===== config.mk =====
export PLATFORM = asap7
export DESIGN_NAME = rhythm_lane_engine
export DESIGN_NICKNAME = d
export VERILOG_FILES = /design/src/rtl/rhythm_pkg.sv /design/src/rtl/rhythm_note_field.sv /design/src/rtl/rhythm_lane_engine.sv
export SDC_FILE = /design/constraint.sdc
export NUM_CORES = 1
export LEC_CHECK = 0
export ABC_AREA = 0
export BUFFER_PORTS_ARGS = -buffer_cell BUFx2_ASAP7_75t_R
export CORE_ASPECT_RATIO = 1.5
export CORE_MARGIN = 0.75
export CORE_UTILIZATION = 35
export CORNER = WC
export CTS_BUF_LIST = BUFx4_ASAP7_75t_R
export DETAILED_ROUTE_END_ITERATION = 7
export HOLD_SLACK_MARGIN = 2.0
export SYNTH_ARGS = -nofsm -noshare
export SYNTH_HDL_FRONTEND = slang
export SYNTH_SLANG_ARGS = --single-unit

===== constraint.sdc =====
# times in ps, capacitances in fF
create_clock -name i_Clk -period 2810 [get_ports i_Clk]
set_input_delay 562 -clock i_Clk [delete_from_list [all_inputs] [get_ports i_Clk]]
set_output_delay 562 -clock i_Clk [all_outputs]
set_load 5 [all_outputs]

===== src/rtl/rhythm_pkg.sv =====
// Shared types for the rhythm lane engine: game states, sound command codes and
// the pixel-index helper that defines the dot-matrix map layout.
package rhythm_pkg;

  typedef enum logic [1:0] {
    ST_IDLE     = 2'd0,
    ST_PLAY     = 2'd1,
    ST_PAUSE    = 2'd2,
    ST_GAMEOVER = 2'd3
  } state_e;

  localparam logic [1:0] SND_MUTE    = 2'd0;
  localparam logic [1:0] SND_PERFECT = 2'd1;
  localparam logic [1:0] SND_GOOD    = 2'd2;
  localparam logic [1:0] SND_MISS    = 2'd3;

  // Bit offset of the first pixel of (row, lane) in the flattened map bus.
  function automatic int unsigned pix_idx(input int unsigned row,
                                          input int unsigned lane,
                                          input int unsigned n_lanes,
                                          input int unsigned lane_w);
    return (row * n_lanes + lane) * lane_w;
  endfunction

endpackage


===== src/rtl/rhythm_note_field.sv =====
// Scrolling note map: N_ROWS x N_LANES cells, row 0 is the judgement row.
// Supports full clear, per-lane row-0 clear, and a one-row downward shift with spawn.
module rhythm_note_field
  import rhythm_pkg::*;
#(
  parameter int N_LANES = 4,
  parameter int N_ROWS  = 8,
  parameter int LANE_W  = 2
) (
  input  logic                             i_Clk,
  input  logic                             i_Rst,
  input  logic                             i_Clear,
  input  logic [N_LANES-1:0]               i_Row0_Clr,
  input  logic                             i_Shift,
  input  logic [N_LANES-1:0]               i_Spawn_Row,
  output logic [N_LANES-1:0]               o_Row0,
  output logic [N_ROWS*N_LANES*LANE_W-1:0] o_Map_Data
);

  logic [N_ROWS-1:0][N_LANES-1:0] cells_q, cells_d;

  // NOTE: cells_d gets a full default first so no path through this block infers a latch.
  always_comb begin
    cells_d = cells_q;
    if (i_Clear) begin
      cells_d = '0;
    end else begin
      cells_d[0] = cells_q[0] & ~i_Row0_Clr;
      // A shift discards row 0 entirely, so any row-0 clear is subsumed by it.
      if (i_Shift) begin
        for (int r = 0; r < N_ROWS - 1; r++) cells_d[r] = cells_q[r+1];
        cells_d[N_ROWS-1] = i_Spawn_Row;
      end
    end
  end

  // NOTE: the cell array is a plain flop bank, not a RAM, so it is reset to give a blank map.
  // NOTE: non-blocking assignment so every flop samples pre-edge values regardless of block order.
  always_ff @(posedge i_Clk or negedge i_Rst) begin
    if (!i_Rst) cells_q <= '0;
    else        cells_q <= cells_d;
  end

  assign o_Row0 = cells_q[0];

  for (genvar r = 0; r < N_ROWS; r++) begin : g_row
    for (genvar k = 0; k < N_LANES; k++) begin : g_lane
      assign o_Map_Data[pix_idx(r, k, N_LANES, LANE_W) +: LANE_W] = {LANE_W{cells_q[r][k]}};
    end
  end

endmodule


===== src/rtl/rhythm_lane_engine.sv =====
// Rhythm game core: game FSM, scroll tick/period counters, per-lane hit judging,
// and score / combo / HP bookkeeping around the scrolling note field.
module rhythm_lane_engine
  import rhythm_pkg::*;
#(
  parameter int N_LANES    = 4,
  parameter int N_ROWS     = 8,
  parameter int LANE_W     = 2,
  parameter int SCORE_W    = 16,
  parameter int HP_MAX     = 10,
  parameter int TICK_BASE  = 25_000_000,
  parameter int TICK_MIN   = 5_000_000,
  parameter int TICK_STEP  = 100_000,
  parameter int SPAWN_THR  = 8,
  parameter int COMBO_X2   = 16,
  parameter int HEAL_EVERY = 32,
  parameter int GO_WAIT    = 150_000_000
) (
  input  logic                             i_Clk,
  input  logic                             i_Rst,
  input  logic [N_LANES-1:0]               i_Pulse,
  input  logic [N_LANES+3:0]               i_Rand_Val,
  input  logic [1:0]                       i_Speed_Opt,
  input  logic                             i_Pause,
  input  logic                             i_View_Mode,
  input  logic                             i_Start_Btn,
  output logic [N_ROWS*N_LANES*LANE_W-1:0] o_Map_Data,
  output logic [SCORE_W-1:0]               o_Score,
  output logic [7:0]                       o_Combo,
  output logic [HP_MAX-1:0]                o_HP,
  output logic [1:0]                       o_State,
  output logic [1:0]                       o_Sound_Cmd
);

  // One counter serves as the scroll tick counter in PLAY and the hold timer in GAMEOVER.
  localparam int CNT_MAX = (TICK_BASE > GO_WAIT) ? TICK_BASE : GO_WAIT;
  localparam int CNT_W   = $clog2(CNT_MAX + 1);
  localparam int PER_W   = $clog2(TICK_BASE + 1);
  localparam int HP_W    = $clog2(HP_MAX + 1);
  localparam int EV_W    = $clog2(2 * N_LANES + 1);
  localparam int ACC_W   = SCORE_W + 1;

  localparam logic [PER_W-1:0] TICK_MIN_V  = PER_W'(TICK_MIN);
  localparam logic [PER_W-1:0] TICK_STEP_V = PER_W'(TICK_STEP);
  localparam logic [CNT_W-1:0] GO_WAIT_V   = CNT_W'(GO_WAIT);
  localparam logic [HP_W-1:0]  HP_MAX_V    = HP_W'(HP_MAX);
  localparam logic [7:0]       COMBO_X2_V  = 8'(COMBO_X2);
  localparam logic [7:0]       HEAL_V      = 8'(HEAL_EVERY);
  localparam logic [3:0]       SPAWN_V     = 4'(SPAWN_THR);

  state_e             state_q, state_d;
  logic [CNT_W-1:0]   cnt_q, cnt_d;
  logic [PER_W-1:0]   period_q, period_d;
  logic [SCORE_W-1:0] score_q, score_d, high_q, high_d;
  logic [7:0]         combo_q, combo_d;
  logic [HP_W-1:0]    hp_q, hp_d;
  logic [HP_MAX-1:0]  hp_therm_q, hp_therm_d;
  logic [1:0]         sound_q, sound_d;

  logic               fld_clear, fld_shift;
  logic [N_LANES-1:0] fld_row0_clr, row0, spawn_row;
  logic [N_LANES-1:0] hit_mask, empty_mask, tick_miss;
  logic [EV_W-1:0]    n_hits, n_miss;
  logic [PER_W-1:0]   quarter;
  logic               tick, perfect;
  logic [ACC_W-1:0]   pts, score_sum;
  logic [8:0]         combo_sum;
  logic [7:0]         combo_new;

  assign spawn_row = (i_Rand_Val[3:0] >= SPAWN_V) ? i_Rand_Val[N_LANES+3:4] : '0;

  rhythm_note_field #(
    .N_LANES (N_LANES),
    .N_ROWS  (N_ROWS),
    .LANE_W  (LANE_W)
  ) u_field (
    .i_Clk       (i_Clk),
    .i_Rst       (i_Rst),
    .i_Clear     (fld_clear),
    .i_Row0_Clr  (fld_row0_clr),
    .i_Shift     (fld_shift),
    .i_Spawn_Row (spawn_row),
    .o_Row0      (row0),
    .o_Map_Data  (o_Map_Data)
  );

  always_comb begin
    state_d      = state_q;
    cnt_d        = cnt_q;
    period_d     = period_q;
    score_d      = score_q;
    high_d       = high_q;
    combo_d      = combo_q;
    hp_d         = hp_q;
    sound_d      = SND_MUTE;
    fld_clear    = 1'b0;
    fld_row0_clr = '0;
    fld_shift    = 1'b0;

    // Judge arithmetic for a PLAY cycle; only committed in the PLAY branch below.
    hit_mask   = i_Pulse & row0;
    empty_mask = i_Pulse & ~row0;
    tick       = (cnt_q == CNT_W'(period_q));
    tick_miss  = tick ? (row0 & ~hit_mask) : '0;
    n_hits     = '0;
    n_miss     = '0;
    for (int k = 0; k < N_LANES; k++) begin
      n_hits = n_hits + EV_W'(hit_mask[k]);
      n_miss = n_miss + EV_W'(empty_mask[k]) + EV_W'(tick_miss[k]);
    end
    quarter   = period_q >> 2;
    perfect   = (cnt_q > CNT_W'(quarter)) && (cnt_q < CNT_W'(period_q - quarter));
    pts       = ACC_W'(n_hits) * (perfect ? ACC_W'(10) : ACC_W'(5));
    if (combo_q >= COMBO_X2_V) pts = pts << 1;
    score_sum = {1'b0, score_q} + pts;
    combo_sum = {1'b0, combo_q} + 9'(n_hits);
    combo_new = combo_sum[8] ? 8'hFF : combo_sum[7:0];

    unique case (state_q)
      ST_IDLE: begin
        period_d = PER_W'(TICK_BASE >> i_Speed_Opt);
        if (i_Start_Btn) begin
          state_d   = ST_PLAY;
          score_d   = '0;
          combo_d   = '0;
          hp_d      = HP_MAX_V;
          cnt_d     = '0;
          fld_clear = 1'b1;
        end
      end
      ST_PLAY: begin
        if (hp_q == '0) begin
          state_d = ST_GAMEOVER;
          cnt_d   = '0;
          if (score_q > high_q) high_d = score_q;
        end else if (i_Pause) begin
          state_d = ST_PAUSE;
        end else begin
          fld_row0_clr = hit_mask;
          fld_shift    = tick;
          cnt_d        = tick ? '0 : cnt_q + CNT_W'(1);
          score_d      = score_sum[SCORE_W] ? '1 : score_sum[SCORE_W-1:0];
          if (n_miss != '0) begin
            combo_d = '0;
            hp_d    = (int'(n_miss) >= int'(hp_q)) ? '0 : hp_q - HP_W'(n_miss);
          end else begin
            combo_d = combo_new;
            if ((combo_new / HEAL_V) != (combo_q / HEAL_V) && hp_q < HP_MAX_V)
              hp_d = hp_q + HP_W'(1);
          end
          if (n_hits != '0 && period_q > TICK_MIN_V)
            period_d = (period_q - TICK_MIN_V > TICK_STEP_V) ? period_q - TICK_STEP_V : TICK_MIN_V;
          if (n_miss != '0)      sound_d = SND_MISS;
          else if (n_hits != '0) sound_d = perfect ? SND_PERFECT : SND_GOOD;
        end
      end
      ST_PAUSE: begin
        if (!i_Pause) state_d = ST_PLAY;
      end
      ST_GAMEOVER: begin
        if (cnt_q == GO_WAIT_V) state_d = ST_IDLE;
        else                    cnt_d   = cnt_q + CNT_W'(1);
      end
    endcase

    for (int i = 0; i < HP_MAX; i++) hp_therm_d[i] = (int'(hp_d) > i);
  end

  always_ff @(posedge i_Clk or negedge i_Rst) begin
    if (!i_Rst) begin
      state_q    <= ST_IDLE;
      cnt_q      <= '0;
      period_q   <= PER_W'(TICK_BASE);
      score_q    <= '0;
      high_q     <= '0;
      combo_q    <= '0;
      hp_q       <= HP_MAX_V;
      hp_therm_q <= '1;
      sound_q    <= SND_MUTE;
    end else begin
      state_q    <= state_d;
      cnt_q      <= cnt_d;
      period_q   <= period_d;
      score_q    <= score_d;
      high_q     <= high_d;
      combo_q    <= combo_d;
      hp_q       <= hp_d;
      hp_therm_q <= hp_therm_d;
      sound_q    <= sound_d;
    end
  end

  assign o_Score     = i_View_Mode ? high_q : score_q;
  assign o_Combo     = combo_q;
  assign o_HP        = hp_therm_q;
  assign o_State     = state_q;
  assign o_Sound_Cmd = sound_q;

endmodule


After elaboration in Yosys (flattened, before gate mapping)

Index checks and enable logic that the tools add are counted.

$add $sub $neg: 18
Multipliers: 1
Divide/modulo/power cells: 0
$lt $le $gt $ge: 19
Equality and inequality tests: 15
Shift-type cells: 1
Muxes and demuxes: 56
Bitwise logic cells: 7
Reductions and logical operators: 15

Operator list:

| kind                     | count |
|---|---|
| $mux W28                 | 5 |
| $mux W25                 | 4 |
| $pmux W28 S3             | 1 |
| $mux W16                 | 5 |
| $mux W32                 | 2 |
| $pmux W25 S2             | 1 |
| $mux W4                  | 12 |
| $mux W8                  | 5 |
| $pmux W16 S2             | 1 |
| $add A28 B1 Y28 const B  | 1 |
| $eq A28 B25 Y1           | 1 |
| $eq A28 B28 Y1 const B   | 1 |
| $gt A28 B23 Y1           | 1 |
| $lt A28 B28 Y1           | 1 |
| $sub A25 B23 Y26         | 1 |
| $gt A25 B17 Y1 const B   | 1 |
| $gt A25 B23 Y1 const B   | 1 |
| $shr A25 B2 Y25 const A  | 1 |
| $sub A25 B17 Y25 const B | 1 |
| $sub A25 B23 Y25 const B | 1 |
| $mux W2                  | 11 |
| $add A16 B17 Y17         | 1 |
| $mux W17                 | 1 |
| $add A4 B1 Y4            | 4 |
| 35 further kinds         | 68 |

Flip-flop bits (word level): 143
Latch bits: 0
Memory bits (writable): 0
ROM bits: 0
Input port bits: 19
Output and inout bits: 102
Logic and storage cells: 149
Memories kept: 0

Depth between registers and ports, before layout

Gate-level depths: netlist of the first run.

Depth in word-level cells: 18
Gate-level depth with buffers: 27
Gate-level depth less buffers: 23

Hierarchy

From an unflattened synthesis of the first run, not the netlist that was laid out.

Cells, all modules: 1570
Area total of the unflattened synthesis: 197.311 µm²

Modules (own cells, without submodules):

| module             | times used | cells an instance | area each (µm²) | sequential area each (µm²) |
|---|---|---|---|---|
| rhythm_lane_engine | 1          | 1356              | 167.874         | 40.562 |
| rhythm_note_field  | 1          | 214               | 29.437          | 12.131 |

Worst setup path before layout of the first run

No wires, ideal clock.

Kind: input to register
Start: input i_Start_Btn
End: register cnt_q[27]
Setup time: 33.9 ps
Data arrival time: 1441.1 ps
Required time: 2776.1 ps
Path slack: 1335.0 ps
Stages: 17
Path buffers: 0
Cells stage by stage: NAND2x1 -> OR2x2 -> OA21x2 -> AO211x2 -> OR4x1 -> OR3x1 -> OR2x2 -> OR4x1 -> OR3x1 -> OR3x1 -> OR4x1 -> OR3x1 -> OR2x2 -> OR4x1 -> OR2x2 -> XNOR2x1 -> AND2x2

Word-level cells in the longest chain between the ends: 2

RTL lines:

| element                            | line                      | text |
|---|---|---|
| from (decl)                        | rhythm_lane_engine.sv:26  | `input logic i_Start_Btn,` |
| $ne A2 B2 Y1 (no source line)      | n/a                       |  |
| $reduce_and A4 Y1 (no source line) | n/a                       |  |
| to (signal assigned)               | rhythm_lane_engine.sv:182 | `cnt_q <= cnt_d;` |
| to (decl)                          | rhythm_lane_engine.sv:52  | `logic [CNT_W-1:0] cnt_q, cnt_d;` |

No other way between the ends.
A chain may end at the register's enable or synchronous reset.

Final worst setup path of the first run

Start: register period_q[4]
End: register score_q[6]

Word-level cells in the longest chain between the ends: 11
Elaborated cells on any way between the ends: 12
Classes of those cells: 2 x add/sub; 1 x mul; 2 x order compare; 6 x mux; 1 x reduce/logical

RTL lines:

| element                 | line                      | text |
|---|---|---|
| from (decl)             | rhythm_lane_engine.sv:53  | `logic [PER_W-1:0] period_q, period_d;` |
| from (signal assigned)  | rhythm_lane_engine.sv:173 | `period_q <= PER_W'(TICK_BASE);` |
| from (signal assigned)  | rhythm_lane_engine.sv:183 | `period_q <= period_d;` |
| $sub A25 B23 Y26        | rhythm_lane_engine.sv:112 | `perfect = (cnt_q > CNT_W'(quarter)) && (cnt_q < CNT_W'(period_q - quarter));` |
| $lt A28 B28 Y1          | rhythm_lane_engine.sv:112 |  |
| $logic_and A1 B1 Y1 (*) | rhythm_lane_engine.sv:112 |  |
| $mux W4 (*)             | rhythm_lane_engine.sv:113 | `pts = ACC_W'(n_hits) * (perfect ? ACC_W'(10) : ACC_W'(5));` |
| $mul A4 B4 Y8 (*)       | rhythm_lane_engine.sv:113 |  |
| $mux W17 (*)            | rhythm_lane_engine.sv:114 | `if (combo_q >= COMBO_X2_V) pts = pts << 1;` |
| $add A16 B17 Y17 (*)    | rhythm_lane_engine.sv:115 | `score_sum = {1'b0, score_q} + pts;` |
| $mux W16 (*)            | rhythm_lane_engine.sv:142 | `score_d = score_sum[SCORE_W] ? '1 : score_sum[SCORE_W-1:0];` |
| $mux W16 (*)            | rhythm_lane_engine.sv:136 | `end else if (i_Pause) begin` |
| $mux W16 (*)            | rhythm_lane_engine.sv:132 | `if (hp_q == '0) begin` |
| $pmux W16 S2 (*)        | rhythm_lane_engine.sv:119 | `unique case (state_q)` |
| to (signal assigned)    | rhythm_lane_engine.sv:184 | `score_q <= score_d;` |
| to (decl)               | rhythm_lane_engine.sv:54  | `logic [SCORE_W-1:0] score_q, score_d, high_q, high_d;` |

Every way passes the cells marked *; elsewhere a longest branch is shown, timed or not. The select of a mux whose other input is x is not followed.

==> metrics.md, run 1 <==
| Metric | Value |
|---|---|
| Run status | `finished, final reports clean` |
| Min cycle time layout | `1550 ps` |
| Internal power summed over all cells | `164 uW` |
| Cells taking the most area after synthesis | `DFFASRHQNx1_ASAP7_75t_R (28%), XNOR2x2_ASAP7_75t_R (7.4%), BUFx2_ASAP7_75t_R (5.9%)` |
| Transition time at the pin with the least slew margin | `251 ps` |
| Synth cell count leaders | `INVx1_ASAP7_75t_R (170), BUFx2_ASAP7_75t_R (153), DFFASRHQNx1_ASAP7_75t_R (139)` |
| Clock transition at path regs | `about 45 ps` |
| Count of different cell masters after synthesis | `44` |
| Post-route core utilization | `38.0%` |
| Max-slew violations | `0` |
| Number of nets at the end of the flow | `1,696` |
| Max IR drop VDD | `0.000512 V` |
| Area share of the largest cell type after synthesis | `27.8%` |
| Final global-route overflow total | `0` |
| Syn avg cell area | `about 0.12 sq um` |
| Combined area of the multi-input logic cells | `roughly 120 sq um` |
| Worst-case clock buffer depth | `2` |
| Port buffer count | `117` |
| Switching power as a share of total power | `47.6%` |
| Buffers inserted during post-CTS setup optimization | `0` |
| Number of DRC markers in iteration 0 | `247` |
| Starting Density | `35.3%` |
| Post-CTS Hold Buffers | `0` |
| Post-synthesis sequential area ratio | `~28%` |
| Type of origin of the critical path | `flip-flop` |
| Placed insts | `1,856` |
| Worst slack, placed | `1153 ps` |
| Floorplan die area | `616 sq um` |
| Power share of the combinational group | `71.3%` |
| Area share of fa/ha/maj cells after synthesis | `approximately 2.6%` |
| Area of the core | `537 sq um` |
| Critical-path top delay cell | `DFFASRHQNx1_ASAP7_75t_R` |
| Final weighted congestion in routability-driven placement | `0.557` |
| Post-Synthesis Cells | `approximately 1,500` |
| Die outline height | `30.0 microns` |
| Width of the die | `20.5 microns` |
| Combinational family with the most area after synthesis | `compound AO/OA/AOI/OAI gates` |
| Top cell type by total area after synthesis | `DFFASRHQNx1_ASAP7_75t_R` |
| Leak Pwr | `2220 nW` |
| Most instantiated library cell after synthesis | `INVx1_ASAP7_75t_R` |
| Capturing element type of the critical path | `flip-flop` |
| Final-layout setup total negative slack | `0 ps` |
| Final worst slack | `1260 ps` |
| Area growth, synth to finish | `7.65%` |
| Number of cells in the finished layout apart from fillers | `1,888` |
| Most frequently used flop master after synthesis | `DFFASRHQNx1_ASAP7_75t_R` |
| Buffer type at the clock tree root | `BUFx4_ASAP7_75t_R` |
| YS warnings | `1` |
| Via count of the first global-routing pass | `approximately 13,000` |
| CTS sink cnt | `139` |
| Final Setup Violations | `0` |
| Final cell area excluding filler cells | `204 sq um` |
| Post-synthesis cell area | `about 190 sq um` |
| Worst clock skew on the final layout | `11.4 ps` |
| Slew HR | `21.7%` |
| Synthesized-area fraction occupied by xor and xnor cells | `8.88%` |
| Ordered cell list for the critical path | `AND2x2, FAx1, NOR2x1, AO21x1, MAJx2, AO32x1, AO221x1, XNOR2x2, XOR2x2, OA211x2, OAI21x1, AOI211x1, OR5x1, OAI22x1, FAx1, FAx1, NOR2x1, AO31x2, MAJx2, MAJx2, OAI21x1, AND3x1, AO221x1` |
| Post-cts sizing count | `0` |
| Unrepaired setup endpoints after global routing | `no` |
| Path type of the worst min-delay path | `reg2reg` |
| Number of vias after detailed routing | `14,300` |
| PnR Total Power | `318 uW` |
| Detailed-routing iteration count for the pre-antenna-repair pass | `4` |
| TritonCTS clock tree | `done` |
| Clock insertion delay at the later pin of the skew report | `121 ps` |
| Number of design rule violations left after detail routing | `0` |
| Number of max-cap violations | `0` |
| Number of H-tree branching levels | `4` |
| Switching Power | `151 uW` |
| Wire length of the first global-routing pass | `6.89 mm` |
| Highest Clock Rate | `roughly 650 MHz` |
| Worst-case hold slack | `approximately 95 ps` |
| Post-route ant nets | `0` |
| Basic-gate share of the synthesized area counting and, or, nand and nor cells | `22.8%` |
| Wirelength per Cell | `2.42 microns` |
| Power density cells | `about 1600 nW/um^2` |
| Number of placement rows | `105` |
| Slack of the worst reg-to-reg path | `1260 ps` |
| Critical path peak fanout | `15` |
| Gr usage total | `a little under 9%` |
| Maximum number of pins on one net before global-route repair | `77` |
| Synthesized-area fraction occupied by ao, oa, aoi and oai cells | `27.8%` |
| Category of the critical setup timing path | `reg2reg` |
| Routed vias/inst | `7.60` |
| Final hold violations | `0` |
| Share of post-route cells with drive strength above 1 | `between 30% and 40%` |
| I/O pins | `121` |
| Required time reported for the critical path endpoint | `2898 ps` |
| Relative contribution of sequential cells to total power | `about a fifth` |
| Clock buffers created by TritonCTS | `17` |
| Final worst-path cycle share | `around 55%` |
| Data arrival time of the critical path | `1638 ps` |
| Routed Wire Length | `4.57 mm` |
| Placed standard-cell area | `between 200 and 250 sq um` |
| Critical Path Max Stage Delay | `167 ps` |
| Filler cell count | `roughly 2,700` |
| Hpwl dp | `3.53 mm` |
| Power share of the clock group | `10.0%` |
| Fraction of synthesis flops using an asynchronous set or reset pin | `100%` |
| N_diodes | `0` |
| Count of state elements after synthesis | `139` |
| Register area | `roughly 53 sq um` |
==> final timing paths <==
| kind | to | from | depth (start not counted) |
|---|---|---|---|
| max | score_q[6]$_DFFE_PN0P_ | period_q[4]$_DFFE_PN0P_ | 23 |
| max reg2reg | score_q[6]$_DFFE_PN0P_ | period_q[4]$_DFFE_PN0P_ | 23 |
| max in group asynchronous | cnt_q[20]$_DFFE_PN0P_ | i_Rst | 2 |
| min | period_q[16]$_DFFE_PN1P_ | period_q[16]$_DFFE_PN1P_ | 1 |
| min in group asynchronous | o_Combo[1]$_DFFE_PN0P_ | i_Rst | 1 |
| min reg2reg | period_q[16]$_DFFE_PN1P_ | period_q[16]$_DFFE_PN1P_ | 1 |
==> final cells by class <==
cell class,count,area share (%)
clock buffers,18,0.899
flip-flops and latches,139,25.8
well taps,210,3.00
repair buffers,139,5.03
multi-input cells,1058,57.6
tie cells,139,2.98
inverters,171,3.67
clock inverters,14,0.985
==> worst max-delay path, delay by kind of cell, from the launching register on <==
family | cells | cell delay, ps
fa+ha+maj | 6 | 347
simple gates | 5 | 343
compound gates | 10 | 554
xor+xnor | 2 | 98
flops | 1 | 167
==> routing by layer <==
metal | share of wire (%) | vias up | wire length (microns) | GRT usage, %
M2 | 34 | 8195 | 1540 | 17.3
M4 | 5.8 | 94 | 263 | 1.34
M7 | 0 | - | 0 | 0
M3 | 58 | 666 | 2660 | 21.6
M1 | - | 5389 | - | -
M5 | 2.4 | 0 | 111 | 2.05
M6 | 0 | 0 | 0 | 0
==> cell families after synthesis <==
logic type | Yosys count
AOI/OAI and AO/OA | 453
xor gates and xnor gates | 105
adders and majority gates | 31
buffers and inverters | 331
DFF | 139
other | 1
and+or+nand+nor | 469
==> cell usage in the layout (no fill, tap or decap), drive strengths merged, types with 45 or more instances in the layout <==
cell type / count
AO21: 116
OA211: 51
INV: 182
TIEHI: 139
DFFASRHQN: 139
OR3: 45
BUF: 157
NAND2: 111
AND3: 74
XNOR2: 88
NOR2: 48
AND2: 76
OA21: 100
==> sequential cells by signal (all words and copies together), names as in the netlist <==
register / flops
score_q: 16
high_q: 16
o_Combo: 8
o_Sound_Cmd: 2
u_field.o_Map_Data: 28
hp_q: 4
o_State: 2
o_HP: 9
u_field.o_Row0: 4
period_q: 22
cnt_q: 28
==> power groups by stage <==
stage / clock [mW] / combinational [mW] / sequential, mW
after CTS: 0.0324 / 0.226 / 0.0596
after detailed placement: 0 / 0.225 / 0.0607
after global routing: 0.0340 / 0.236 / 0.0606
after global placement: 0 / 0.224 / 0.0607
final: 0.0317 / 0.227 / 0.0597
after floorplan: 0 / 0.208 / 0.0547
(Power assumes the default switching activity.)
==> run 2, diff against run 1 <==
- clock period: 2810 -> 1410 ps (I/O delays scaled with it)
==> run 2 against run 1 <==
Effect of this change:
- largest cell class unchanged
- register-to-register slack lost 1200 ps
- worst hold slack gained 7.8 ps
- critical path depth grew 2
==> metrics.md, run 2 (same netlist as run 1, synthesis figures left out) <==
| Metric | Value |
|---|---|
| Hpwl dp | `3.66 mm (+3.5%)` |
| Relative contribution of sequential cells to total power | `18.8% (about the same)` |
| Path type of the worst min-delay path | `reg2reg` |
| Final Setup Violations | `0 (unchanged)` |
| Data arrival time of the critical path | `1465 ps (-173 ps)` |
| Worst clock skew on the final layout | `11.8 ps (+0.378 ps)` |
| Routed vias/inst | `7.48 (-1.5%)` |
| N_diodes | `0 (unchanged)` |
| Routed Wire Length | `4.57 mm (about the same)` |
| Final-layout setup total negative slack | `0 ps (unchanged)` |
| Area of the core | `537 sq um (unchanged)` |
| Number of nets at the end of the flow | `1,724 (+1.7%)` |
| TritonCTS clock tree | `done` |
| Switching power as a share of total power | `47.3% (-0.29 points)` |
| Required time reported for the critical path endpoint | `1503 ps (-1395 ps)` |
| Share of post-route cells with drive strength above 1 | `35.2% (+1.1 points)` |
| Type of origin of the critical path | `flip-flop` |
| Die outline height | `30.0 microns (unchanged)` |
| Floorplan die area | `616 sq um (unchanged)` |
| Number of placement rows | `105 (unchanged)` |
| Transition time at the pin with the least slew margin | `245 ps (-5.87 ps)` |
| Worst-case clock buffer depth | `2 (unchanged)` |
| Number of vias after detailed routing | `14,300 (-0.042%)` |
| Top layer used by detailed routing | `M5` |
| Final hold violations | `0 (unchanged)` |
| Final weighted congestion in routability-driven placement | `0.560 (+0.50%)` |
| Via count of the first global-routing pass | `13,400 (+3.5%)` |
| Worst-case hold slack | `103 ps (+7.80 ps)` |
| Leak Pwr | `2270 nW (+2.3%)` |
| Clock insertion delay at the later pin of the skew report | `121 ps (about the same)` |
| Number of cells in the finished layout apart from fillers | `1,916 (+1.5%)` |
| M2 routed wirelength after detailed routing | `1.49 mm (-3.3%)` |
| Power share of the clock group | `9.9% (about the same)` |
| Filler cell count | `2,709 (-0.18%)` |
| I/O pins | `121 (unchanged)` |
| M3 wirelength from detailed routing | `2.66 mm (unchanged)` |
| Max IR drop VDD | `0.00104 V (+100%)` |
| Register area | `52.7 sq um (unchanged)` |
| Commonest cells after routing, fill and taps aside | `INVx1_ASAP7_75t_R (170), BUFx2_ASAP7_75t_R (158), DFFASRHQNx1_ASAP7_75t_R (139), TIEHIx1_ASAP7_75t_R (139), AO21x1_ASAP7_75t_R (116)` |
| Number of DRC markers in iteration 0 | `237 (-4.0%)` |
| Post-route ant nets | `0 (unchanged)` |
| Min cycle time layout | `1372 ps (-177 ps)` |
| Gr usage total | `8.93% (+0.044 points)` |
| PnR Total Power | `638 uW (+100%)` |
| Placed insts | `1,883 (+1.5%)` |
| Number of design rule violations left after detail routing | `0 (unchanged)` |
| Switching Power | `302 uW (+99%)` |
| Run status | `finished, final reports clean` |
| Starting Density | `35.3% (unchanged)` |
| Capturing element type of the critical path | `flip-flop` |
| Combined area of the multi-input logic cells | `118 sq um (unchanged)` |
| Wirelength per Cell | `2.39 microns (-1.4%)` |
| Detailed-routing iteration count for the pre-antenna-repair pass | `4 (unchanged)` |
| Port buffer count | `117 (unchanged)` |
| Highest Clock Rate | `729 MHz (+13%)` |
| Final global-route overflow total | `0 (unchanged)` |
| Leading cell type in the layout, fill and taps excluded | `INVx1_ASAP7_75t_R` |
| Power density cells | `3080 nW/um^2 (+98%)` |
| Critical path peak fanout | `8 (-7)` |
| Wire length of the first global-routing pass | `6.93 mm (+0.57%)` |
| Number of H-tree branching levels | `4 (unchanged)` |
| Unrepaired setup endpoints after global routing | `no` |
| Power share of the combinational group | `71.3% (about the same)` |
| M4 wire length | `278 microns (+5.7%)` |
| CTS sink cnt | `139 (unchanged)` |
| Number of max-cap violations | `0 (unchanged)` |
| Category of the critical setup timing path | `reg2reg` |
| Area growth, synth to finish | `9.01%` |
| Maximum number of pins on one net before global-route repair | `60 (-22%)` |
| Final worst-path cycle share | `97.3% (+42 points)` |
| Clock buffers created by TritonCTS | `17 (unchanged)` |
| Slew HR | `23.5% (+1.8 points)` |
| Buffer type at the clock tree root | `BUFx4_ASAP7_75t_R` |
| Max-slew violations | `0 (unchanged)` |
| Width of the die | `20.5 microns (unchanged)` |
| Post-CTS Hold Buffers | `0 (unchanged)` |
| Clock transition at path regs | `44 ps (about the same)` |
| Internal power summed over all cells | `334 uW (+100%)` |
## run 2: cell types whose count changed in the layout (fill, tap and decap cells not counted), sizes merged
cell and delta:
INV -2, BUF +29, CKINVDC +1
## run 2: what timing repair did
item	in CTS	in global routing
resized for setup	0	0
setup buffers	0	1
setup endpoints to repair	0	6
## run 2: path summary, 6_finish.rpt
check                           depth (start not counted)  slack (ps)                                  to                          startpoint
worst max-delay path                                   25          38             score_q[14]$_DFFE_PN0P_             period_q[3]$_DFFE_PN0P_
worst min-delay path                                    2         103  u_field.o_Map_Data[54]$_DFFE_PN0P_  u_field.o_Map_Data[62]$_DFFE_PN0P_
worst max register to register                         25          38             score_q[14]$_DFFE_PN0P_             period_q[3]$_DFFE_PN0P_
worst min register to register                          2         103  u_field.o_Map_Data[54]$_DFFE_PN0P_  u_field.o_Map_Data[62]$_DFFE_PN0P_
max in group asynchronous                               3         909  u_field.o_Map_Data[18]$_DFFE_PN0P_                               i_Rst
min in group asynchronous                               1         167              o_Combo[0]$_DFFE_PN0P_                               i_Rst
## run 2: final cells by class
type,instances,area share [%]
flip-flops and latches,139,25.5
repair buffers,167,6.09
tie cells,139,2.94
inverters,171,3.62
multi-input cells,1058,56.9
well taps,210,2.96
clock buffers,19,0.938
clock inverters,13,1.04
## run 2: critical path, cell delays in order (launching register included)
cell,delay [ps]
DFFASRHQNx1_ASAP7_75t_R,105
AND2x2_ASAP7_75t_R,52
FAx1_ASAP7_75t_R,67
NOR2x1_ASAP7_75t_R,38
AO21x1_ASAP7_75t_R,41
MAJx2_ASAP7_75t_R,46
AO32x1_ASAP7_75t_R,83
BUFx2_ASAP7_75t_R,59
OA21x2_ASAP7_75t_R,31
AO211x2_ASAP7_75t_R,35
AO221x1_ASAP7_75t_R,51
AO211x2_ASAP7_75t_R,40
AO211x2_ASAP7_75t_R,48
AND5x1_ASAP7_75t_R,44
OR5x1_ASAP7_75t_R,91
OAI22x1_ASAP7_75t_R,35
FAx1_ASAP7_75t_R,54
FAx1_ASAP7_75t_R,81
NOR2x1_ASAP7_75t_R,37
AO31x2_ASAP7_75t_R,37
MAJx2_ASAP7_75t_R,47
MAJx2_ASAP7_75t_R,51
OAI21x1_ASAP7_75t_R,49
BUFx6f_ASAP7_75t_R,45
AO32x1_ASAP7_75t_R,38
AO211x2_ASAP7_75t_R,37
## run 2: metrics by stage
stage               area [sq um]  utilization (%)  worst slack (ps)
floorplan                    196                -              57.4
global placement             203             37.7              33.7
detailed placement           203             37.7              22.9
CTS                          207             38.5              11.9
global route                 207             38.5              4.35
finish                       207             38.5              37.7
## run 2: power by group through the flow
stage | registers, mW | logic, mW | clock network, mW
detailed placement | 0.122 | 0.454 | 0
CTS | 0.120 | 0.455 | 0.0643
global placement | 0.122 | 0.451 | 0
floorplan | 0.109 | 0.413 | 0
finish | 0.120 | 0.455 | 0.0631
global route | 0.121 | 0.475 | 0.0677
## run 2: metal layers
metal  GRT usage (%)  up-vias
M7                 0        -
M6                 0        0
M5              2.42        0
M3              21.8      592
M4              1.63       98
M1                 -     5444
M2              16.7     8204
==> run 3, diff against run 2 <==
- CORE_MARGIN: 0.75 -> 1
- SYNTH_HIERARCHICAL: default -> 1
- SYNTH_MINIMUM_KEEP_SIZE: default -> 0
==> run 3 against run 2 <==
Effect of this change:
- clock skew shrank 0.86 ps
- critical path type unchanged
- critical endpoint is now score_q[1]$_DFFE_PN0P_
- largest power group unchanged
- combinational power is essentially flat
- sequential cell count is the same
- power grew 0.30%
- via count grew 2.1%
- sequential power is essentially flat
==> metrics.md, run 3 <==
| Metric | Value |
|---|---|
| Hpwl dp | `3.77 mm (+3.2%)` |
| Floorplan die area | `665 sq um (+8.0%)` |
| Count of different cell masters after synthesis | `52 (+18%)` |
| Number of cells in the finished layout apart from fillers | `1,941 (+1.3%)` |
| M3 track demand over resource | `20.6% (-1.2 points)` |
| R2R Path Start | `period_q[17]$_DFFE_PN0P_` |
| Final hold violations | `0 (unchanged)` |
| Hold path depth | `1 (-1)` |
| Clock buffers created by TritonCTS | `17 (unchanged)` |
| Clock insertion delay at the later pin of the skew report | `121 ps (about the same)` |
| Buffers inserted during post-CTS setup optimization | `0 (unchanged)` |
| Synth cell count leaders | `INVx1_ASAP7_75t_R (156), NAND2x1_ASAP7_75t_R (145), DFFASRHQNx1_ASAP7_75t_R (139)` |
| Final worst-path cycle share | `98.1% (+0.79 points)` |
| Layer with the highest usage after global routing | `M3` |
| Share of post-route cells with drive strength above 1 | `34.8% (-0.43 points)` |
| Area share of the largest cell type after synthesis | `26.7% (-1.1 points)` |
| Placed standard-cell area | `205 sq um (+1.2%)` |
| Worst-case clock buffer depth | `2 (unchanged)` |
| TritonCTS clock tree | `done` |
| Area growth, synth to finish | `5.73%` |
| Post-CTS Hold Buffers | `0 (unchanged)` |
| Critical Path Max Stage Delay | `165 ps (+60 ps)` |
| Buffer type at the clock tree root | `BUFx4_ASAP7_75t_R` |
| Post-route ant nets | `0 (unchanged)` |
| Transition time at the pin with the least slew margin | `243 ps (-2.24 ps)` |
| Logic depth of the worst register-to-register path | `20 (-20%)` |
| Number of placement rows | `107 (+1.9%)` |
| Filler cell count | `2,853 (+5.3%)` |
| I/O pins | `121 (unchanged)` |
| Post-synthesis cell area | `197 sq um (+4.0%)` |
| Syn avg cell area | `0.126 sq um (+1.3%)` |
| Path type of the worst min-delay path | `reg2reg` |
| GR M4 Demand/Resource | `1.49% (-0.14 points)` |
| Highest Clock Rate | `723 MHz (-0.81%)` |
| Max IR drop VDD | `0.000838 V (-19%)` |
| Final Setup Violations | `0 (unchanged)` |
| Run status | `finished, final reports clean` |
| M2 track utilization from global routing | `16.5% (-0.24 points)` |
| Post-Synthesis Cells | `1,570 (+2.7%)` |
| Detailed-routing iteration count for the pre-antenna-repair pass | `4 (unchanged)` |
| Power density cells | `3070 nW/um^2 (-0.56%)` |
| Port buffer count | `117 (unchanged)` |
| Post-synthesis sequential area ratio | `26.7% (-1.1 points)` |
| Slew HR | `24.2% (+0.70 points)` |
| Combined area of the multi-input logic cells | `120 sq um (+1.6%)` |
| N_diodes | `0 (unchanged)` |
| Number of vias after detailed routing | `14,600 (+2.1%)` |
| Clock transition at path regs | `43 ps (about the same)` |
| Wire length of the first global-routing pass | `7.22 mm (+4.2%)` |
| Leak Pwr | `2290 nW (+0.98%)` |
| Type of origin of the critical path | `flip-flop` |
| Critical-path top delay cell | `DFFASRHQNx1_ASAP7_75t_R` |
| Slack of the worst reg-to-reg path | `26 ps (-11 ps)` |
| Die outline height | `31.1 microns (+3.5%)` |
| Required time reported for the critical path endpoint | `1498 ps (-5 ps)` |
| Routed Wire Length | `4.79 mm (+4.7%)` |
| Data arrival time of the critical path | `1471 ps (+6 ps)` |
| Register area | `52.7 sq um (unchanged)` |
| Critical path peak fanout | `13 (+5)` |
| Area of the core | `559 sq um (+3.9%)` |
| Final weighted congestion in routability-driven placement | `0.572 (+2.2%)` |
| Startpoint of the lowest-slack hold path | `period_q[21]$_DFFE_PN1P_` |
| Wirelength per Cell | `2.47 microns (+3.3%)` |
| Placed insts | `1,909 (+1.4%)` |
| Gr usage total | `8.61% (-0.32 points)` |
| Count of buffer and inverter cells on the critical path | `1 (-1)` |
| Width of the die | `21.4 microns (+4.3%)` |
| Fraction of synthesis flops using an asynchronous set or reset pin | `100% (unchanged)` |
| Worst-case hold slack | `92.6 ps (-10.1 ps)` |
| Capturing element type of the critical path | `flip-flop` |
| CTS sink cnt | `139 (unchanged)` |
| Number of design rule violations left after detail routing | `0 (unchanged)` |
| Max-slew violations | `0 (unchanged)` |
| Final global-route overflow total | `0 (unchanged)` |
| Top cell type by total area after synthesis | `DFFASRHQNx1_ASAP7_75t_R` |
| YS warnings | `33 (+32)` |
| Number of DRC markers in iteration 0 | `278 (+17%)` |
| Family with the most delay on the worst path | `compound AO/OA/AOI/OAI gates` |
| Category of the critical setup timing path | `reg2reg` |
| Count of state elements after synthesis | `139 (unchanged)` |
| Ordered cell list for the critical path | `INVx1, OA21x2, OA211x2, AO21x1, AO21x1, XOR2x2, XNOR2x2, OA211x2, OR4x1, OA211x2, NOR2x1, AO32x1, FAx1, OA31x2, OR4x1, AND3x1, OR4x1, NAND2x2, AND5x2, AO221x2` |
| Cells taking the most area after synthesis | `DFFASRHQNx1_ASAP7_75t_R (27%), NAND2x1_ASAP7_75t_R (6.4%), XNOR2x2_ASAP7_75t_R (6.1%)` |
| Unrepaired setup endpoints after global routing | `no` |
| Min cycle time layout | `1384 ps (+11.2 ps)` |
| Final cell area excluding filler cells | `209 sq um (+0.87%)` |
| Routed vias/inst | `7.54 (+0.80%)` |
| Number of max-cap violations | `0 (unchanged)` |
| Worst hold path endpoint | `period_q[21]$_DFFE_PN1P_` |
| Starting Density | `35.3% (about the same)` |
| Commonest cells after routing, fill and taps aside | `BUFx2_ASAP7_75t_R (164), INVx1_ASAP7_75t_R (156), NAND2x1_ASAP7_75t_R (145), DFFASRHQNx1_ASAP7_75t_R (139), TIEHIx1_ASAP7_75t_R (139)` |
| Number of H-tree branching levels | `4 (unchanged)` |
| Via count of the first global-routing pass | `13,400 (-0.045%)` |
| Post-cts sizing count | `0 (unchanged)` |
| Final-layout setup total negative slack | `0 ps (unchanged)` |
| Leading cell type in the layout, fill and taps excluded | `BUFx2_ASAP7_75t_R` |
| Most instantiated library cell after synthesis | `INVx1_ASAP7_75t_R` |
| Worst clock skew on the final layout | `11.0 ps (-0.855 ps)` |
| Maximum number of pins on one net before global-route repair | `62 (+3.3%)` |
| PnR Total Power | `640 uW (+0.30%)` |
| Most frequently used flop master after synthesis | `DFFASRHQNx1_ASAP7_75t_R` |
| Number of nets at the end of the flow | `1,745 (+1.2%)` |
| Reg2reg end | `score_q[1]$_DFFE_PN0P_` |
## run 3: cell types whose count changed after synthesis, sizes merged, moves of 12 or more
cell,change
AND2,-12
AOI21,+15
BUF,+27
NAND2,+35
OA21,-28
OR3,+12
XNOR2,-13
## run 3: worst max path at each step
stage	startpoint	to	slack (ps)	cells after the start
after floorplan	period_q[4]$_DFFE_PN0P_	score_q[2]$_DFFE_PN0P_	64	25
after global placement	period_q[3]$_DFFE_PN0P_	score_q[1]$_DFFE_PN0P_	59	24
after detailed placement	period_q[3]$_DFFE_PN0P_	score_q[1]$_DFFE_PN0P_	51	24
after CTS	period_q[3]$_DFFE_PN0P_	score_q[1]$_DFFE_PN0P_	41	24
after global routing	period_q[3]$_DFFE_PN0P_	score_q[1]$_DFFE_PN0P_	2	24
final	period_q[17]$_DFFE_PN0P_	score_q[1]$_DFFE_PN0P_	26	20
## run 3: metrics by stage
step	setup WS (ps)	util, %
4_1_cts	40.5	37.4
2_1_floorplan	64.3	-
6_report	26.5	37.4
3_5_place_dp	50.7	36.7
5_1_grt	2.40	37.4
3_3_place_gp	59.4	36.7
## run 3: cell type report
cell class,instances,area share (%)
multi-input cells,1081,57.4
clock buffers,17,0.832
flip-flops and latches,139,25.3
clock inverters,15,0.881
tie cells,139,2.91
repair buffers,175,6.30
well taps,214,2.99
inverters,161,3.45
## run 3: power breakdown
group / total, mW / internal [mW] / switching, mW / leakage (nW)
logic: 0.456 / 0.213 / 0.240 / 1950
registers: 0.122 / 0.0939 / 0.0279 / 285
clock network: 0.0621 / 0.0218 / 0.0402 / 51.6
total: 0.640 / 0.329 / 0.308 / 2290
## run 3: per-layer routing
layer	vias up	wire [microns]
M5	0	174
M1	5504	-
M4	105	276
M6	0	0
M3	675	2750
M7	-	0
M2	8358	1580
## run 3: cell families (layout without fill, tap and decap cells)
group | after synthesis | in the layout | synth area share, %
buf+inv | 348 | 368 | 12.6
xor+xnor | 95 | 95 | 7.72
simple gates | 518 | 518 | 24.2
other cells | 2 | 139 | 0.0443
fa+ha+maj | 33 | 33 | 2.64
flops | 139 | 139 | 26.7
compound gates | 435 | 435 | 26.1
